===== src/rtl/ece571_cpu_pkg.sv =====
`default_nettype none
// +----------------------------------------------------------------------+
// | ece571_cpu_pkg                                                       |
// | Shared types, sizes and ALU helpers for the alu_instruction path.    |
// | Revision: 1.0                                                        |
// +----------------------------------------------------------------------+
package ece571_cpu_pkg;

  localparam int N           = 32;
  localparam int NREGS       = 16;
  localparam int IMM_SEL_BIT = 0;

  typedef enum logic [2:0] {
    OP_ADD = 3'b000,
    OP_SUB = 3'b001,
    OP_AND = 3'b010,
    OP_OR  = 3'b011,
    OP_XOR = 3'b100
  } opcode_t;

  typedef struct packed {
    logic [7:0]   instruction;
    logic [3:0]   rs1;
    logic [3:0]   rs2;
    logic [3:0]   rd;
    opcode_t      opcode;
    logic [N-1:0] data;
    logic         we;
  } alu_instruction;

  typedef struct packed {
    logic [3:0]   rd;
    logic [N-1:0] result;
    logic         zero;
    logic         illegal;
  } alu_result_t;

  function automatic logic is_legal_op(input logic [2:0] op);
    return (op <= 3'b100);
  endfunction

  // Undefined encodings fall through to zero so illegal ops retire cleanly.
  function automatic logic [N-1:0] alu_op(input opcode_t op, input logic [N-1:0] a,
                                          input logic [N-1:0] b);
    case (op)
      OP_ADD:  return a + b;
      OP_SUB:  return a - b;
      OP_AND:  return a & b;
      OP_OR:   return a | b;
      OP_XOR:  return a ^ b;
      default: return '0;
    endcase
  endfunction

endpackage
`default_nettype wire


===== src/rtl/alu_exec_unit_if.sv =====
`default_nettype none
// +----------------------------------------------------------------------+
// | alu_exec_unit_if                                                     |
// | Instruction-in and result-out handshakes of the ALU execution unit.  |
// | Revision: 1.0                                                        |
// +----------------------------------------------------------------------+
interface alu_exec_unit_if;
  import ece571_cpu_pkg::*;

  logic           in_valid;
  logic           in_ready;
  alu_instruction in_instr;
  logic           out_valid;
  logic           out_ready;
  logic [3:0]     out_rd;
  logic [N-1:0]   out_result;
  logic           out_zero;
  logic           out_illegal;

  modport master (
    output in_valid, in_instr, out_ready,
    input  in_ready, out_valid, out_rd, out_result, out_zero, out_illegal
  );

  modport slave (
    input  in_valid, in_instr, out_ready,
    output in_ready, out_valid, out_rd, out_result, out_zero, out_illegal
  );

endinterface
`default_nettype wire


===== src/rtl/alu_exec_unit_regfile.sv =====
`default_nettype none
// +----------------------------------------------------------------------+
// | alu_regfile                                                          |
// | NREGS x N register file, R0 hardwired zero, 2 read + debug read port.|
// | Revision: 1.0                                                        |
// +----------------------------------------------------------------------+
module alu_regfile
  import ece571_cpu_pkg::*;
(
  input  wire logic         clk,
  input  wire logic         rst_n,
  input  wire logic [3:0]   raddr1,
  output logic      [N-1:0] rdata1,
  input  wire logic [3:0]   raddr2,
  output logic      [N-1:0] rdata2,
  input  wire logic [3:0]   dbg_addr,
  output logic      [N-1:0] dbg_data,
  input  wire logic         we,
  input  wire logic [3:0]   waddr,
  input  wire logic [N-1:0] wdata
);

  logic [N-1:0] r_regs [NREGS];

  // Entry 0 is cleared on reset and never written, so it always reads zero.
  always_ff @(posedge clk or negedge rst_n) begin
    if (!rst_n) begin
      for (int i = 0; i < NREGS; i++) r_regs[i] <= '0;
    end else if (we && (waddr != 4'd0)) begin
      r_regs[waddr] <= wdata;
    end
  end

  assign rdata1   = r_regs[raddr1];
  assign rdata2   = r_regs[raddr2];
  assign dbg_data = r_regs[dbg_addr];

endmodule
`default_nettype wire


===== src/rtl/alu_exec_unit.sv =====
`default_nettype none
// +----------------------------------------------------------------------+
// | alu_exec_unit                                                        |
// | Two-stage (decode/operand, execute/result) ALU with write-back.      |
// | Revision: 1.0                                                        |
// +----------------------------------------------------------------------+
module alu_exec_unit
  import ece571_cpu_pkg::*;
(
  input  wire logic         clk,
  input  wire logic         rst_n,
  alu_exec_unit_if.slave    bus,
  output logic      [31:0]  retired_count,
  input  wire logic [3:0]   dbg_addr,
  output logic      [N-1:0] dbg_data
);

  logic           r_d_valid;
  alu_instruction r_d_instr;
  logic           r_x_valid;
  alu_result_t    r_x_res;
  logic [31:0]    r_retired_count;

  logic           w_d_advance;
  logic           w_accept;
  logic           w_legal;
  logic           w_wb_en;
  logic [N-1:0]   w_op_a;
  logic [N-1:0]   w_rs2_data;
  logic [N-1:0]   w_op_b;
  logic [N-1:0]   w_result;
  alu_result_t    w_res;

  assign w_d_advance = r_d_valid && (!r_x_valid || bus.out_ready);
  assign bus.in_ready = !r_d_valid || w_d_advance;
  assign w_accept    = bus.in_valid && bus.in_ready;

  alu_regfile u_regfile (
    .clk      (clk),
    .rst_n    (rst_n),
    .raddr1   (r_d_instr.rs1),
    .rdata1   (w_op_a),
    .raddr2   (r_d_instr.rs2),
    .rdata2   (w_rs2_data),
    .dbg_addr (dbg_addr),
    .dbg_data (dbg_data),
    .we       (w_wb_en),
    .waddr    (r_d_instr.rd),
    .wdata    (w_result)
  );

  assign w_op_b   = r_d_instr.instruction[IMM_SEL_BIT] ? r_d_instr.data : w_rs2_data;
  assign w_legal  = is_legal_op(r_d_instr.opcode);
  assign w_result = alu_op(r_d_instr.opcode, w_op_a, w_op_b);

  // Committing on the D->X edge lets the instruction entering D on that
  // same edge read the new value without any forwarding path.
  assign w_wb_en  = w_d_advance && r_d_instr.we && w_legal;

  assign w_res.rd      = r_d_instr.rd;
  assign w_res.result  = w_result;
  assign w_res.zero    = (w_result == '0);
  assign w_res.illegal = !w_legal;

  always_ff @(posedge clk or negedge rst_n) begin
    if (!rst_n) begin
      r_d_valid       <= 1'b0;
      r_d_instr       <= '0;
      r_x_valid       <= 1'b0;
      r_x_res         <= '0;
      r_retired_count <= '0;
    end else begin
      if (w_accept) begin
        r_d_valid <= 1'b1;
        r_d_instr <= bus.in_instr;
      end else if (w_d_advance) begin
        r_d_valid <= 1'b0;
      end

      if (w_d_advance) begin
        r_x_valid <= 1'b1;
        r_x_res   <= w_res;
      end else if (bus.out_ready) begin
        r_x_valid <= 1'b0;
      end

      if (r_x_valid && bus.out_ready) r_retired_count <= r_retired_count + 32'd1;
    end
  end

  assign bus.out_valid   = r_x_valid;
  assign bus.out_rd      = r_x_res.rd;
  assign bus.out_result  = r_x_res.result;
  assign bus.out_zero    = r_x_res.zero;
  assign bus.out_illegal = r_x_res.illegal;
  assign retired_count   = r_retired_count;

endmodule
`default_nettype wire


===== src/flat_wrapper.sv =====
// flat-port wrapper written by rule: the top's interface ports become plain ports
module alu_exec_unit_flat import ece571_cpu_pkg::*;
  (clk, rst_n, retired_count, dbg_addr, dbg_data, bus_in_valid, bus_in_instr, bus_out_ready, bus_in_ready, bus_out_valid, bus_out_rd, bus_out_result, bus_out_zero, bus_out_illegal);
  alu_exec_unit_if bus_i ();
  input  wire logic clk;
  input  wire logic rst_n;
  output logic      [31:0] retired_count;
  input  wire logic [3:0] dbg_addr;
  output logic      [N-1:0] dbg_data;
  input wire logic [$bits(bus_i.in_valid)-1:0] bus_in_valid;
  input wire logic [$bits(bus_i.in_instr)-1:0] bus_in_instr;
  input wire logic [$bits(bus_i.out_ready)-1:0] bus_out_ready;
  output wire logic [$bits(bus_i.in_ready)-1:0] bus_in_ready;
  output wire logic [$bits(bus_i.out_valid)-1:0] bus_out_valid;
  output wire logic [$bits(bus_i.out_rd)-1:0] bus_out_rd;
  output wire logic [$bits(bus_i.out_result)-1:0] bus_out_result;
  output wire logic [$bits(bus_i.out_zero)-1:0] bus_out_zero;
  output wire logic [$bits(bus_i.out_illegal)-1:0] bus_out_illegal;
  assign bus_i.in_valid = bus_in_valid;
  assign bus_i.in_instr = bus_in_instr;
  assign bus_i.out_ready = bus_out_ready;
  assign bus_in_ready = bus_i.in_ready;
  assign bus_out_valid = bus_i.out_valid;
  assign bus_out_rd = bus_i.out_rd;
  assign bus_out_result = bus_i.out_result;
  assign bus_out_zero = bus_i.out_zero;
  assign bus_out_illegal = bus_i.out_illegal;
  alu_exec_unit u_core (.clk(clk), .rst_n(rst_n), .bus(bus_i), .retired_count(retired_count), .dbg_addr(dbg_addr), .dbg_data(dbg_data));
endmodule

===== config.mk =====
export PLATFORM = ihp-sg13g2
export DESIGN_NAME = alu_exec_unit_flat
export DESIGN_NICKNAME = d
export VERILOG_FILES = /design/src/rtl/ece571_cpu_pkg.sv /design/src/rtl/alu_exec_unit_if.sv /design/src/rtl/alu_exec_unit_regfile.sv /design/src/rtl/alu_exec_unit.sv /design/src/flat_wrapper.sv
export SDC_FILE = /design/constraint.sdc
export NUM_CORES = 1
export LEC_CHECK = 0
export BUFFER_PORTS_ARGS = -buffer_cell sg13g2_buf_4
export CORE_ASPECT_RATIO = 0.9
export CORE_MARGIN = 20
export CORE_UTILIZATION = 50
export DETAILED_ROUTE_END_ITERATION = 16
export PLACE_DENSITY = 0.69
export SLEW_MARGIN = 20
export SYNTH_ARGS = -nofsm -noshare
export SYNTH_HDL_FRONTEND = slang
export SYNTH_SLANG_ARGS = --single-unit

===== constraint.sdc =====
create_clock -name clk -period 10 [get_ports clk]
set_input_delay 0.5 -clock clk [delete_from_list [all_inputs] [get_ports clk]]
set_output_delay 0.5 -clock clk [all_outputs]
set_load 0.03 [all_outputs]

# == Yosys cells after proc, flatten, opt, wreduce, memory -nomap -nowiden ==
# Index checks and enable logic that the tools add are counted.
# word_totals
regBits,633
output_inout_bits,104
wordCells,85
# classes
add_sub_neg,3
magnitude_cmp,6
n_eq_ne,4
n_mux,18
bitwise,7
n_reduce_logical,17
# ops
cell,count
$bwmux W512,1
$bmux W32 S4,3
$mux W32,8
$pmux W32 S5,1
$demux W32 S4,1
$add A32 B1 Y32 const B,1
$add A32 B32 Y32,1
$and A32 B32 Y32,1
$logic_not A32 Y1,1
$or A32 B32 Y32,1
$sub A32 B32 Y32,1
$xor A32 B32 Y32,1
$ge A5 B5 Y1 const B,4
$not A4 Y5,4
$logic_and A1 B1 Y1,7
$eq A3 B2 Y1 const B,2
$lt A5 B1 Y1 const B,1
$mux W1,4
$reduce_bool A2 Y1,2
$reduce_bool A4 Y1,1
$eq A3 B1 Y1 const B,1
$eq A3 B3 Y1 const B,1
$le A3 B3 Y1 const B,1
$logic_not A1 Y1,3
other kinds (2),3

# == Depth between registers and ports, before layout ==
# Gate-level depths: netlist (run 1).
# depth
depth_word,8
ltp_mapped,31
depth_no_buf,19

# == Cells and area by module ==
# Synthesis (run 1) repeated with hierarchy kept, for this count alone.
# hier_totals
cells_unflattened,3661
area_unflattened_um2,74553.4
# modules_own_cells
mod,n_inst,cells_each,area_each_um2,seq_area_each_um2
alu_regfile,1,2331,55338.3,23514.6
alu_exec_unit,1,1330,19215.1,5927.6

# == Worst setup path after synthesis (run 1) ==
# Ideal clock, no wire load.
# synth_path
path_kind,register to register
start,register u_core.r_d_instr[40] (netlist bit)
end,"register u_core.r_x_res, in the netlist u_core.bus.out_zero"
setup_time_ns,0.117
t_arrival_ns,3.347
required_time_ns,9.883
setup_slack_ns,6.536
path_stages_with_launch,29
path_cell_list,dfrbpq_1 > buf_8 > buf_4 > mux4_1 > mux2_1 > a221oi_1 > buf_2 > and3_1 > buf_4 > buf_8 > and3_1 > o21ai_1 > and3_1 > or4_1 > a221oi_1 > buf_1 > a221oi_1 > buf_2 > or3_1 > buf_2 > a21o_1 > a22oi_1 > buf_4 > o21ai_1 > a21o_1 > a221oi_1 > buf_4 > and4_1 > a21o_1
# synth_via
elab_chain_len,8
# synth_rtl
element,line_no,text
start: declaration,alu_exec_unit.sv:19,alu_instruction r_d_instr;
start signal: assignment,alu_exec_unit.sv:75,r_d_instr <= bus.in_instr;
$not A4 Y5 (implied by the code) *,alu_exec_unit_regfile.sv:35,assign rdata2 = r_regs[raddr2];
$bmux W32 S4 *,alu_exec_unit_regfile.sv:35,
$mux W32 (implied by the code) * (2 in a row),alu_exec_unit_regfile.sv:35,
$mux W32 *,alu_exec_unit.sv:52,assign w_op_b = r_d_instr.instruction[IMM_SEL_BIT] ? r_d_instr.data : w_rs2_data;
"$sub A32 B32 Y32, or another cell as far along",ece571_cpu_pkg.sv:47,OP_SUB: return a - b;
$pmux W32 S5 *,ece571_cpu_pkg.sv:45,case (op)
$logic_not A32 Y1 *,alu_exec_unit.sv:62,assign w_res.zero = (w_result == '0);
end signal: assignment,alu_exec_unit.sv:82,r_x_res <= w_res;
end: declaration,alu_exec_unit.sv:21,alu_result_t r_x_res;
# Every way passes the cells marked *; elsewhere a longest branch is shown, timed or not. The select of a mux whose other input is x is not followed.
# A chain may end at the register's enable or synchronous reset.

# == Final worst setup path (run 1) ==
# layout_path
start,register u_core.r_d_instr[42] (netlist bit)
end,register u_core.u_regfile.r_regs[191] (netlist bit)
# layout_via
elab_chain_len,8
# layout_rtl
element,line_no,text
$not A4 Y5 (implied by the code) *,alu_exec_unit_regfile.sv:35,
$bmux W32 S4 *,alu_exec_unit_regfile.sv:35,
$mux W32 (implied by the code) * (2 in a row),alu_exec_unit_regfile.sv:35,
$mux W32 *,alu_exec_unit.sv:52,
"$sub A32 B32 Y32, or another cell as far along",ece571_cpu_pkg.sv:47,
$pmux W32 S5 *,ece571_cpu_pkg.sv:45,
$bwmux W512 *,alu_exec_unit_regfile.sv:30,r_regs[waddr] <= wdata;
end signal: indexed assignment,alu_exec_unit_regfile.sv:30,
end: declaration,alu_exec_unit_regfile.sv:23,logic [N-1:0] r_regs [NREGS];
# Marks and branches as above.

==> results.py, run 1 <==
metrics = {
    "synthesis": {
        "yosysTopAreaCell": "dfrbpq_1",
        "synth_ff_type": "dfrbpq_1",
        "avgSynthCellArea_um2": 17.8,
        "yosysWarnings": 1,
        "ys_types": 39,
        "yosysSeqAreaShare": 0.400,
        "syn_inst": 4139,
        "synth_area_leaders": "dfrbpq_1, mux4_1, mux2_1",
        "syn_nets": 4203,
        "ys_ff_latch": 601,
        "synth_top_cell_area_share": 0.400,
        "synth_area_mm2": 0.0736,
    },
    "sta": {
        "setup_violations": 0,
        "fmax_ghz": 0.150,
        "clock_skew_ns": 0.0193,
        "worstMarginPinSlew_ns": 1.16,
        "slew_headroom": 0.538,
        "fin_crit_sh": 0.666,
        "rsz0062_at_grt": "false",
        "hold_viol": 0,
        "drv_slew": 0,
        "fin_crit_ns": 6.66,
        "finalSetupTns_ns": 0,
        "drv_fanout": 1,
        "finalWorstSetupSlack_ns": 3.34,
    },
    "clock_tree": {
        "htreeDepth": 4,
        "clockBufferDepth": 3,
        "clk_pin_slew_ns": 0.02,
        "root_buffer": "buf_16",
        "clk_latency_ns": 0.35,
        "cts.sink_count": 601,
        "postCtsSetupBuffers": 0,
        "cts_inserted_buffers": 93,
        "cts_tree": "built",
        "ctsResizeCount": 0,
        "cts-hold-fix-buffers": 0,
    },
    "cells_and_area": {
        "layout-drive-gt1-share": 0.0649,
        "finalCoreUtilization": 0.546,
        "stdcell_count": 4419,
        "nets": 4479,
        "final.fill_count": 7562,
        "design_area_mm2": 0.0792,
        "diodes": 0,
        "areaGrowthSynthToFinish_pct": 7.65,
    },
    "worst_setup_path": {
        "cp.required_ns": 10.21,
        "cp.arrival_ns": 6.86,
        "r2r_end": "u_core.u_regfile.r_regs[191]",
        "rr_worst_depth": 26,
        "worstReg2RegStart": "u_core.r_d_instr[42]",
        "path_max_fanout": 8,
        "cp-end-kind": "flip-flop",
        "cp-start-kind": "flip-flop",
        "critPathKind": "flip-flop to flip-flop",
        "regToRegSetupSlack_ns": 3.34,
    },
    "hold_path": {
        "holdPathStages": 1,
        "holdPathEnd": "u_core.retired_count[31]",
        "min_from": "u_core.retired_count[31]",
        "hold_path.class": "flip-flop to flip-flop",
    },
    "die": {
        "taps": 0,
        "die_w_um": 444,
        "rows": 95,
        "die_area_mm2": 0.180,
        "start_util": 0.507,
        "fp.coreArea_mm2": 0.145,
        "dieHeight_um": 404,
        "io_pins": 168,
    },
    "drt": {
        "routed_wl_mm": 182,
        "drt_first_iter_violations": 2268,
        "first_pass_iters": 5,
        "via_per_inst": 7.71,
        "vias": 34100,
        "ant_nets": 0,
        "drcViolationCount": 0,
        "routedWlPerCell_um": 41.2,
    },
    "run": {
        "cap_violations": 0,
    },
    "placed_design": {
        "placed_cell_area_mm2": 0.0748,
        "dp_slack_ns": 3.40,
        "gp_congestion": 0.522,
        "dp_cells": 4320,
        "hpwl_mm": 142,
        "numPortBuffers": 160,
    },
    "global_routing": {
        "grt_pass1_vias": 33300,
        "grt_use_metal4": 0.00412,
        "grt_max_degree": 17,
        "grtUsagemetal2": 0.280,
        "grt_overflow": 0,
        "antenna_found_initial": 0,
        "grt_pass1_wl_mm": 264,
        "use_metal3": 0.228,
        "grt_busiest_layer": "Metal2",
        "global_route.usage.total": 0.127,
    },
    "status": {
        "violations": "max-fanout violations",
        "status": "finished, violations left",
    },
    "power_and_ir_drop": {
        "power_density_mw_per_mm2": 137,
        "p_leak_uw": 4.66,
        "ir_worst_vdd_mv": 3.97,
    },
}
## synth_stat cells (52+ instances only)
| cell type | instances |
|---|---|
| a21oi_1 | 417 |
| nand2b_1 | 52 |
| dfrbpq_1 | 601 |
| nor2_1 | 495 |
| a221oi_1 | 78 |
| nand2_1 | 327 |
| buf_2 | 100 |
| buf_1 | 346 |
| inv_1 | 121 |
| mux2_1 | 220 |
| buf_4 | 59 |
| xnor2_1 | 73 |
| mux4_1 | 336 |
| nand3_1 | 71 |
| o21ai_1 | 324 |
| a22oi_1 | 112 |
## worst max-delay path, stage by stage, from the launching register on
cell and delay, ns:
dfrbpq_1 0.24, buf_1 0.33, buf_1 0.36, buf_1 0.31, buf_1 0.28, mux2_1 0.22, a22oi_1 0.08, nand3_1 0.30
nand3_1 0.13, buf_1 0.18, buf_1 0.18, nand3_1 0.19, nor3_2 0.29, nand3_1 0.44, o21ai_1 0.21, mux2_1 0.21
or3_1 0.13, a221oi_1 0.34, o21ai_1 0.15, a22oi_1 0.30, a22oi_1 0.27, o21ai_1 0.19, a221oi_1 0.12, a221oi_1 0.48
buf_1 0.29, buf_1 0.19, a21oi_1 0.09
## how the worst max path moves through the flow
stage	startpoint	endpoint	slack (ns)	cells after the start
after floorplan	u_core.r_d_instr[40]	u_core.bus.out_zero	6.54	28
after global placement	u_core.r_d_instr[42]	u_core.u_regfile.r_regs[191]	3.48	26
after detailed placement	u_core.r_d_instr[42]	u_core.u_regfile.r_regs[191]	3.40	27
after CTS	u_core.r_d_instr[42]	u_core.u_regfile.r_regs[191]	3.37	27
after global routing	u_core.r_d_instr[42]	u_core.u_regfile.r_regs[159]	2.83	26
final	u_core.r_d_instr[42]	u_core.u_regfile.r_regs[191]	3.34	26
## registers in the layout (all words and copies together), names as in the netlist
signal                   cells
u_core.u_regfile.r_regs    480
u_core.r_d_instr            49
u_core.bus.out_result       32
u_core.retired_count        32
u_core.bus.out_rd            4
u_core.bus.out_illegal       1
u_core.bus.out_valid         1
u_core.bus.out_zero          1
u_core.r_d_valid             1
## metal layers
metal	wire length [µm]	up-vias
Metal4	8840	34
Metal1	-	16200
Metal3	90500	1283
Metal5	329	-
Metal2	82500	16500
## cells by family (layout without fill, tap and decap cells)
kind of cell              count (synthesis)  in the layout  share of synthesized area
DFF                                     601            601                      0.400
muxes                                   556            556                      0.228
AOI/OAI and AO/OA                       965            965                      0.129
buffers and inverters                   661            941                     0.0798
xor gates and xnor gates                106            106                     0.0209
and+or+nand+nor                        1250           1250                      0.142
## stage by stage
step                      power [µW]  hold WS, ns
after floorplan                 7600        0.280
after global placement          8510        0.273
after detailed placement        8590        0.277
after CTS                      10800        0.269
after global routing           11300        0.249
final                          10800        0.280
## layout make-up
type,count,area (µm²),area share
clock buffers,98,4450,0.0561
clock inverters,1,7.26,0.0000916
inverters,122,666,0.00840
repair buffers,720,6390,0.0806
flip-flops and latches,601,29400,0.372
multi-input cells,2877,38300,0.483
## cells in the final DEF (no fill, tap or decap), drive strengths merged
cell	Yosys	routed
nand2b	52	52
and4	14	14
nand3b	14	14
mux4	336	336
and2	51	51
o21ai	324	324
buf	539	818
or3	17	17
and3	29	29
or2	28	28
a22oi	112	112
dfrbpq	601	601
nor2b	32	32
nand3	71	71
mux2	220	220
nand2	328	328
inv	122	123
a21oi	419	419
nor2	498	498
nand4	25	25
a21o	32	32
a221oi	78	78
nor4	31	31
xnor2	73	73
or4	8	8
xor2	33	33
nor3	52	52
## power by group
part | total, µW | switching [µW] | internal, µW
combinational | 3730 | 2070 | 1660
sequential | 4930 | 547 | 4390
clock | 2180 | 755 | 1420
No activity file was read; power rests on OpenSTA's default activity.
==> run 2: changes to the inputs <==
Clock period 10 ns to 6.8 ns, I/O delays scaled along.
==> run 2 against run 1 <==
  * The flow still finishes with violations (max-fanout violations)
  * Global-route usage rose by 0.13 points
  * Utilization is essentially flat
  * Combinational power grew 48%
  * Non-clock buffer count up 9
  * Critical path type unchanged
  * Critical endpoint is now u_core.u_regfile.r_regs[287]
  * Largest power group unchanged
==> results.py, run 2 (synthesized netlist as in run 1, its figures left out) <==
metrics = {
    "clock_tree": {
        "postCtsSetupBuffers": 0,
        "root_buffer": "buf_16",
        "cts_inserted_buffers": 93,
        "clockBufferDepth": 3,
        "clk_latency_ns": 0.35,
        "cts-hold-fix-buffers": 0,
        "clk_pin_slew_ns": 0.02,
        "cts.sink_count": 601,
        "htreeDepth": 4,
        "cts_tree": "built",
        "ctsResizeCount": 0,
    },
    "drt": {
        "first_pass_iters": 6,
        "ant_nets": 0,
        "routedWlPerCell_um": 41.2,
        "vias": 34200,
        "routed_wl_mm": 183,
        "drcViolationCount": 0,
        "drt_first_iter_violations": 2351,
        "via_per_inst": 7.72,
    },
    "placed_design": {
        "dp_cells": 4329,
        "hpwl_mm": 143,
        "dp_slack_ns": 0.799,
        "numPortBuffers": 160,
        "placed_cell_area_mm2": 0.0749,
        "gp_congestion": 0.516,
    },
    "global_routing": {
        "grt_pass1_vias": 33600,
        "antenna_found_initial": 0,
        "grt_overflow": 0,
        "global_route.usage.total": 0.128,
        "grt_max_degree": 17,
        "grt_pass1_wl_mm": 267,
    },
    "sta": {
        "slew_headroom": 0.638,
        "holdWs_ns": 0.171,
        "clock_skew_ns": 0.0224,
        "finalWorstSetupSlack_ns": 0.706,
        "fmax_ghz": 0.164,
        "fin_crit_sh": 0.896,
        "rsz0062_at_grt": "false",
        "drv_fanout": 1,
        "drv_slew": 0,
        "hold_viol": 0,
        "setup_violations": 0,
        "worstMarginPinSlew_ns": 0.907,
        "fin_crit_ns": 6.09,
        "finalSetupTns_ns": 0,
    },
    "hold_path": {
        "hold_path.class": "input pin to flip-flop",
        "min_from": "bus_in_valid",
    },
    "worst_setup_path": {
        "crit_family": "buffers and inverters",
        "worstReg2RegStart": "u_core.r_d_instr[42]",
        "critPathLaunch": "u_core.r_d_instr[42]",
        "cp-end-kind": "flip-flop",
        "cp.required_ns": 7.00,
        "cp_num_buf_inv": 9,
        "critPathKind": "flip-flop to flip-flop",
        "crit_slowest_cell": "a221oi_1",
        "cp.arrival_ns": 6.30,
        "cp-start-kind": "flip-flop",
        "crit_top_cell": "buf_1",
        "crit_path_max_incr_delay_ns": 0.37,
        "path_max_fanout": 8,
    },
    "cells_and_area": {
        "layout_commonest_cell": "dfrbpq_1",
        "stdcell_count": 4428,
        "reg_top3": "u_core.u_regfile.r_regs x480, u_core.r_d_instr x49",
        "largest-register": "u_core.u_regfile.r_regs",
        "nets": 4488,
        "largest_reg_flops": 480,
        "design_area_mm2": 0.0793,
        "final_cell_mix": "dfrbpq_1, buf_1, nor2_1",
        "diodes": 0,
        "layout-drive-gt1-share": 0.0650,
        "areaGrowthSynthToFinish_pct": 7.74,
    },
    "die": {
        "io_pins": 168,
        "die_area_mm2": 0.180,
        "fp.coreArea_mm2": 0.145,
        "taps": 0,
        "dieHeight_um": 404,
        "die_w_um": 444,
        "start_util": 0.507,
        "rows": 95,
    },
    "power_and_ir_drop": {
        "power_density_mw_per_mm2": 202,
        "ir_worst_vdd_mv": 6.30,
        "p_leak_uw": 4.62,
    },
    "status": {
        "status": "finished, violations left",
        "violations": "max-fanout violations",
    },
    "run": {
        "cap_violations": 0,
    },
}
## run 2: report_power, final
part	switching (µW)	internal (µW)
Sequential	811	6450
Clock	1110	2090
Combinational	3070	2450
Total	4990	11000
## run 2: worst paths after layout
path,endpoint,slack [ns],cells after the start
worst max register to register,u_core.u_regfile.r_regs[287],0.71,26
worst min register to register,u_core.bus.out_result[19],0.28,2
worst max-delay path,u_core.u_regfile.r_regs[287],0.71,26
min in group asynchronous,u_core.u_regfile.r_regs[408],0.22,1
worst min-delay path,u_core.r_d_valid,0.17,2
max in group asynchronous,u_core.r_d_instr[41],4.73,9
## run 2: metal layers
metal	share of wire	GRT usage	wire [µm]	vias up
Metal1	-	-	-	16200
Metal5	0.0020	0.000227	362	-
Metal3	0.50	0.231	90600	1375
Metal4	0.050	0.00202	9220	26
Metal2	0.45	0.283	82400	16600
## run 2: area by class of cell
type,count,area (µm²)
sequential,601,29400
multi-input combinational,2877,38300
inverter,122,666
clock buffer,98,4450
timing repair buffer,729,6460
clock inverter,1,5.44
fill,7695,65800
## run 2: stage by stage
stage | util | power [µW]
floorplan | - | 11200
global placement | 0.516 | 12500
detailed placement | 0.516 | 12700
CTS | 0.546 | 15900
global route | 0.546 | 16700
finish | 0.546 | 16000
==> run 3: changes to the inputs <==
Settings changed: CORE_ASPECT_RATIO 0.9 to not set.
==> run 3 against run 2 <==
  * The flow still finishes with violations (max-fanout violations)
  * Count of clock-buffer cells in the layout stayed put
  * Worst hold slack worse by 0.0019 ns
  * Routed wire length is 1.7% lower
  * Combinational power hardly changed
  * Global-route usage is 0.16 points lower
  * Total power is 0.19% lower
  * First-iteration DRC count is 0.13% higher
  * Via count is 0.58% lower
  * Sequential power hardly changed
  * Sequential share of layout area hardly changed
  * Non-clock buffer count is 4 higher
  * Critical path type unchanged
  * Largest power group unchanged
  * Highest routed layer unchanged
==> results.py, run 3 (synthesized netlist as in run 1, its figures left out) <==
metrics = {
    "status": {
        "status": "finished, violations left",
        "violations": "max-fanout violations",
    },
    "clock_tree": {
        "postCtsSetupBuffers": 0,
        "root_buffer": "buf_16",
        "clk_pin_slew_ns": 0.02,
        "htreeDepth": 4,
        "cts_tree": "built",
        "cts.sink_count": 601,
        "clockBufferDepth": 3,
        "clk_latency_ns": 0.35,
        "cts_inserted_buffers": 93,
        "cts-hold-fix-buffers": 0,
        "ctsResizeCount": 0,
    },
    "placed_design": {
        "dp_cells": 4333,
        "gp_congestion": 0.529,
        "numPortBuffers": 160,
        "dp_slack_ns": 0.944,
        "placed_cell_area_mm2": 0.0749,
        "hpwl_mm": 141,
    },
    "die": {
        "die_area_mm2": 0.180,
        "fp.coreArea_mm2": 0.145,
        "rows": 100,
        "dieHeight_um": 424,
        "taps": 0,
        "die_w_um": 424,
        "io_pins": 168,
        "start_util": 0.508,
    },
    "power_and_ir_drop": {
        "ir_worst_vdd_mv": 3.15,
        "power_density_mw_per_mm2": 201,
        "p_leak_uw": 4.62,
    },
    "sta": {
        "fmax_ghz": 0.168,
        "setup_violations": 0,
        "slew_headroom": 0.673,
        "fin_crit_sh": 0.875,
        "worstMarginPinSlew_ns": 0.820,
        "fin_crit_ns": 5.95,
        "drv_slew": 0,
        "drv_fanout": 1,
        "finalWorstSetupSlack_ns": 0.847,
        "finalSetupTns_ns": 0,
        "hold_viol": 0,
        "rsz0062_at_grt": "false",
        "clock_skew_ns": 0.0158,
    },
    "drt": {
        "via_per_inst": 7.67,
        "drt_first_iter_violations": 2354,
        "vias": 34000,
        "routedWlPerCell_um": 40.5,
        "routed_wl_mm": 180,
        "drcViolationCount": 0,
        "first_pass_iters": 5,
        "ant_nets": 0,
    },
    "worst_setup_path": {
        "path_max_fanout": 8,
        "cp-end-kind": "flip-flop",
        "rr_worst_depth": 25,
        "crit_slowest_cell": "nand3_1",
        "regToRegSetupSlack_ns": 0.85,
        "crit_path_max_incr_delay_ns": 0.42,
        "cp-start-kind": "flip-flop",
        "cp.arrival_ns": 6.15,
        "crit_top_cell": "buf_1",
        "critPathKind": "flip-flop to flip-flop",
        "worstReg2RegStart": "u_core.r_d_instr[40]",
        "r2r_end": "u_core.u_regfile.r_regs[159]",
        "cp.required_ns": 7.00,
    },
    "cells_and_area": {
        "diodes": 0,
        "largest-register": "u_core.u_regfile.r_regs",
        "reg_top3": "u_core.u_regfile.r_regs x480, u_core.r_d_instr x49",
        "final.fill_count": 7609,
        "largest_reg_flops": 480,
        "layout-drive-gt1-share": 0.0657,
        "final_cell_mix": "dfrbpq_1, buf_1, nor2_1",
        "areaGrowthSynthToFinish_pct": 7.79,
        "layout_commonest_cell": "dfrbpq_1",
        "nets": 4492,
        "design_area_mm2": 0.0793,
        "stdcell_count": 4432,
    },
    "hold_path": {
        "holdPathEnd": "u_core.r_d_valid",
        "hold_path.class": "input pin to flip-flop",
        "holdPathStages": 2,
        "min_from": "bus_in_valid",
    },
    "global_routing": {
        "global_route.usage.total": 0.127,
        "grt_overflow": 0,
        "grt_max_degree": 17,
        "grt_pass1_wl_mm": 262,
        "grt_pass1_vias": 33200,
        "antenna_found_initial": 0,
    },
    "run": {
        "cap_violations": 0,
    },
}
[run 3: cell count changes in the layout (fill, tap and decap cells not counted)]
cell	delta
inv_2	+1
buf_1	+2
buf_2	+2
inv_1	-1
[run 3: per-layer routing]
layer   track usage  wire length, µm  share of wire  vias to the layer above
Metal3        0.222            87200           0.49                     1307
Metal5      0.00123              549         0.0031                        -
Metal4      0.00323             9240          0.051                       27
Metal2        0.285            82500           0.46                    16400
Metal1            -                -              -                    16200
[run 3: worst max-delay path: cells and delay by family, from the launching register on]
family / cells / cell delay (ns)
AO/OA/AOI/OAI: 10 / 2.08
buffers and inverters: 7 / 1.88
AND/OR/NAND/NOR: 6 / 1.14
flip-flops: 1 / 0.30
multiplexers: 1 / 0.25
XOR/XNOR: 1 / 0.15
[run 3: worst max-delay path by stage]
stage                    startpoint                      endpoint  slack [ns]  cells after the start
2_1_floorplan  u_core.r_d_instr[40]           u_core.bus.out_zero        3.34                     28
3_3_place_gp   u_core.r_d_instr[42]  u_core.u_regfile.r_regs[159]         1.0                     24
3_5_place_dp   u_core.r_d_instr[42]  u_core.u_regfile.r_regs[191]        0.94                     24
4_1_cts        u_core.r_d_instr[42]  u_core.u_regfile.r_regs[159]        0.93                     24
5_1_grt        u_core.r_d_instr[42]  u_core.u_regfile.r_regs[159]        0.32                     24
6_report       u_core.r_d_instr[40]  u_core.u_regfile.r_regs[159]        0.85                     25
[run 3: where the power goes]
part | total (µW) | switching [µW] | internal, µW
Sequential | 7260 | 812 | 6450
Clock | 3210 | 1110 | 2090
Combinational | 5490 | 3030 | 2450
Total | 16000 | 4960 | 11000
[run 3: through the flow]
stage / power [µW] / hold WS [ns] / util
floorplan: 11200 / 0.280 / -
global placement: 12500 / 0.275 / 0.517
detailed placement: 12600 / 0.278 / 0.517
CTS: 15800 / 0.104 / 0.547
global route: 16600 / 0.0858 / 0.547
finish: 16000 / 0.169 / 0.547
[run 3: cell type report]
| type | instances | area [µm²] | share of cell area |
|---|---|---|---|
| clock buffer | 98 | 4450 | 0.0560 |
| clock inverter | 1 | 7.26 | 0.0000915 |
| inverter | 122 | 666 | 0.00839 |
| multi-input combinational | 2877 | 38300 | 0.483 |
| sequential | 601 | 29400 | 0.371 |
| timing repair buffer | 733 | 6490 | 0.0818 |
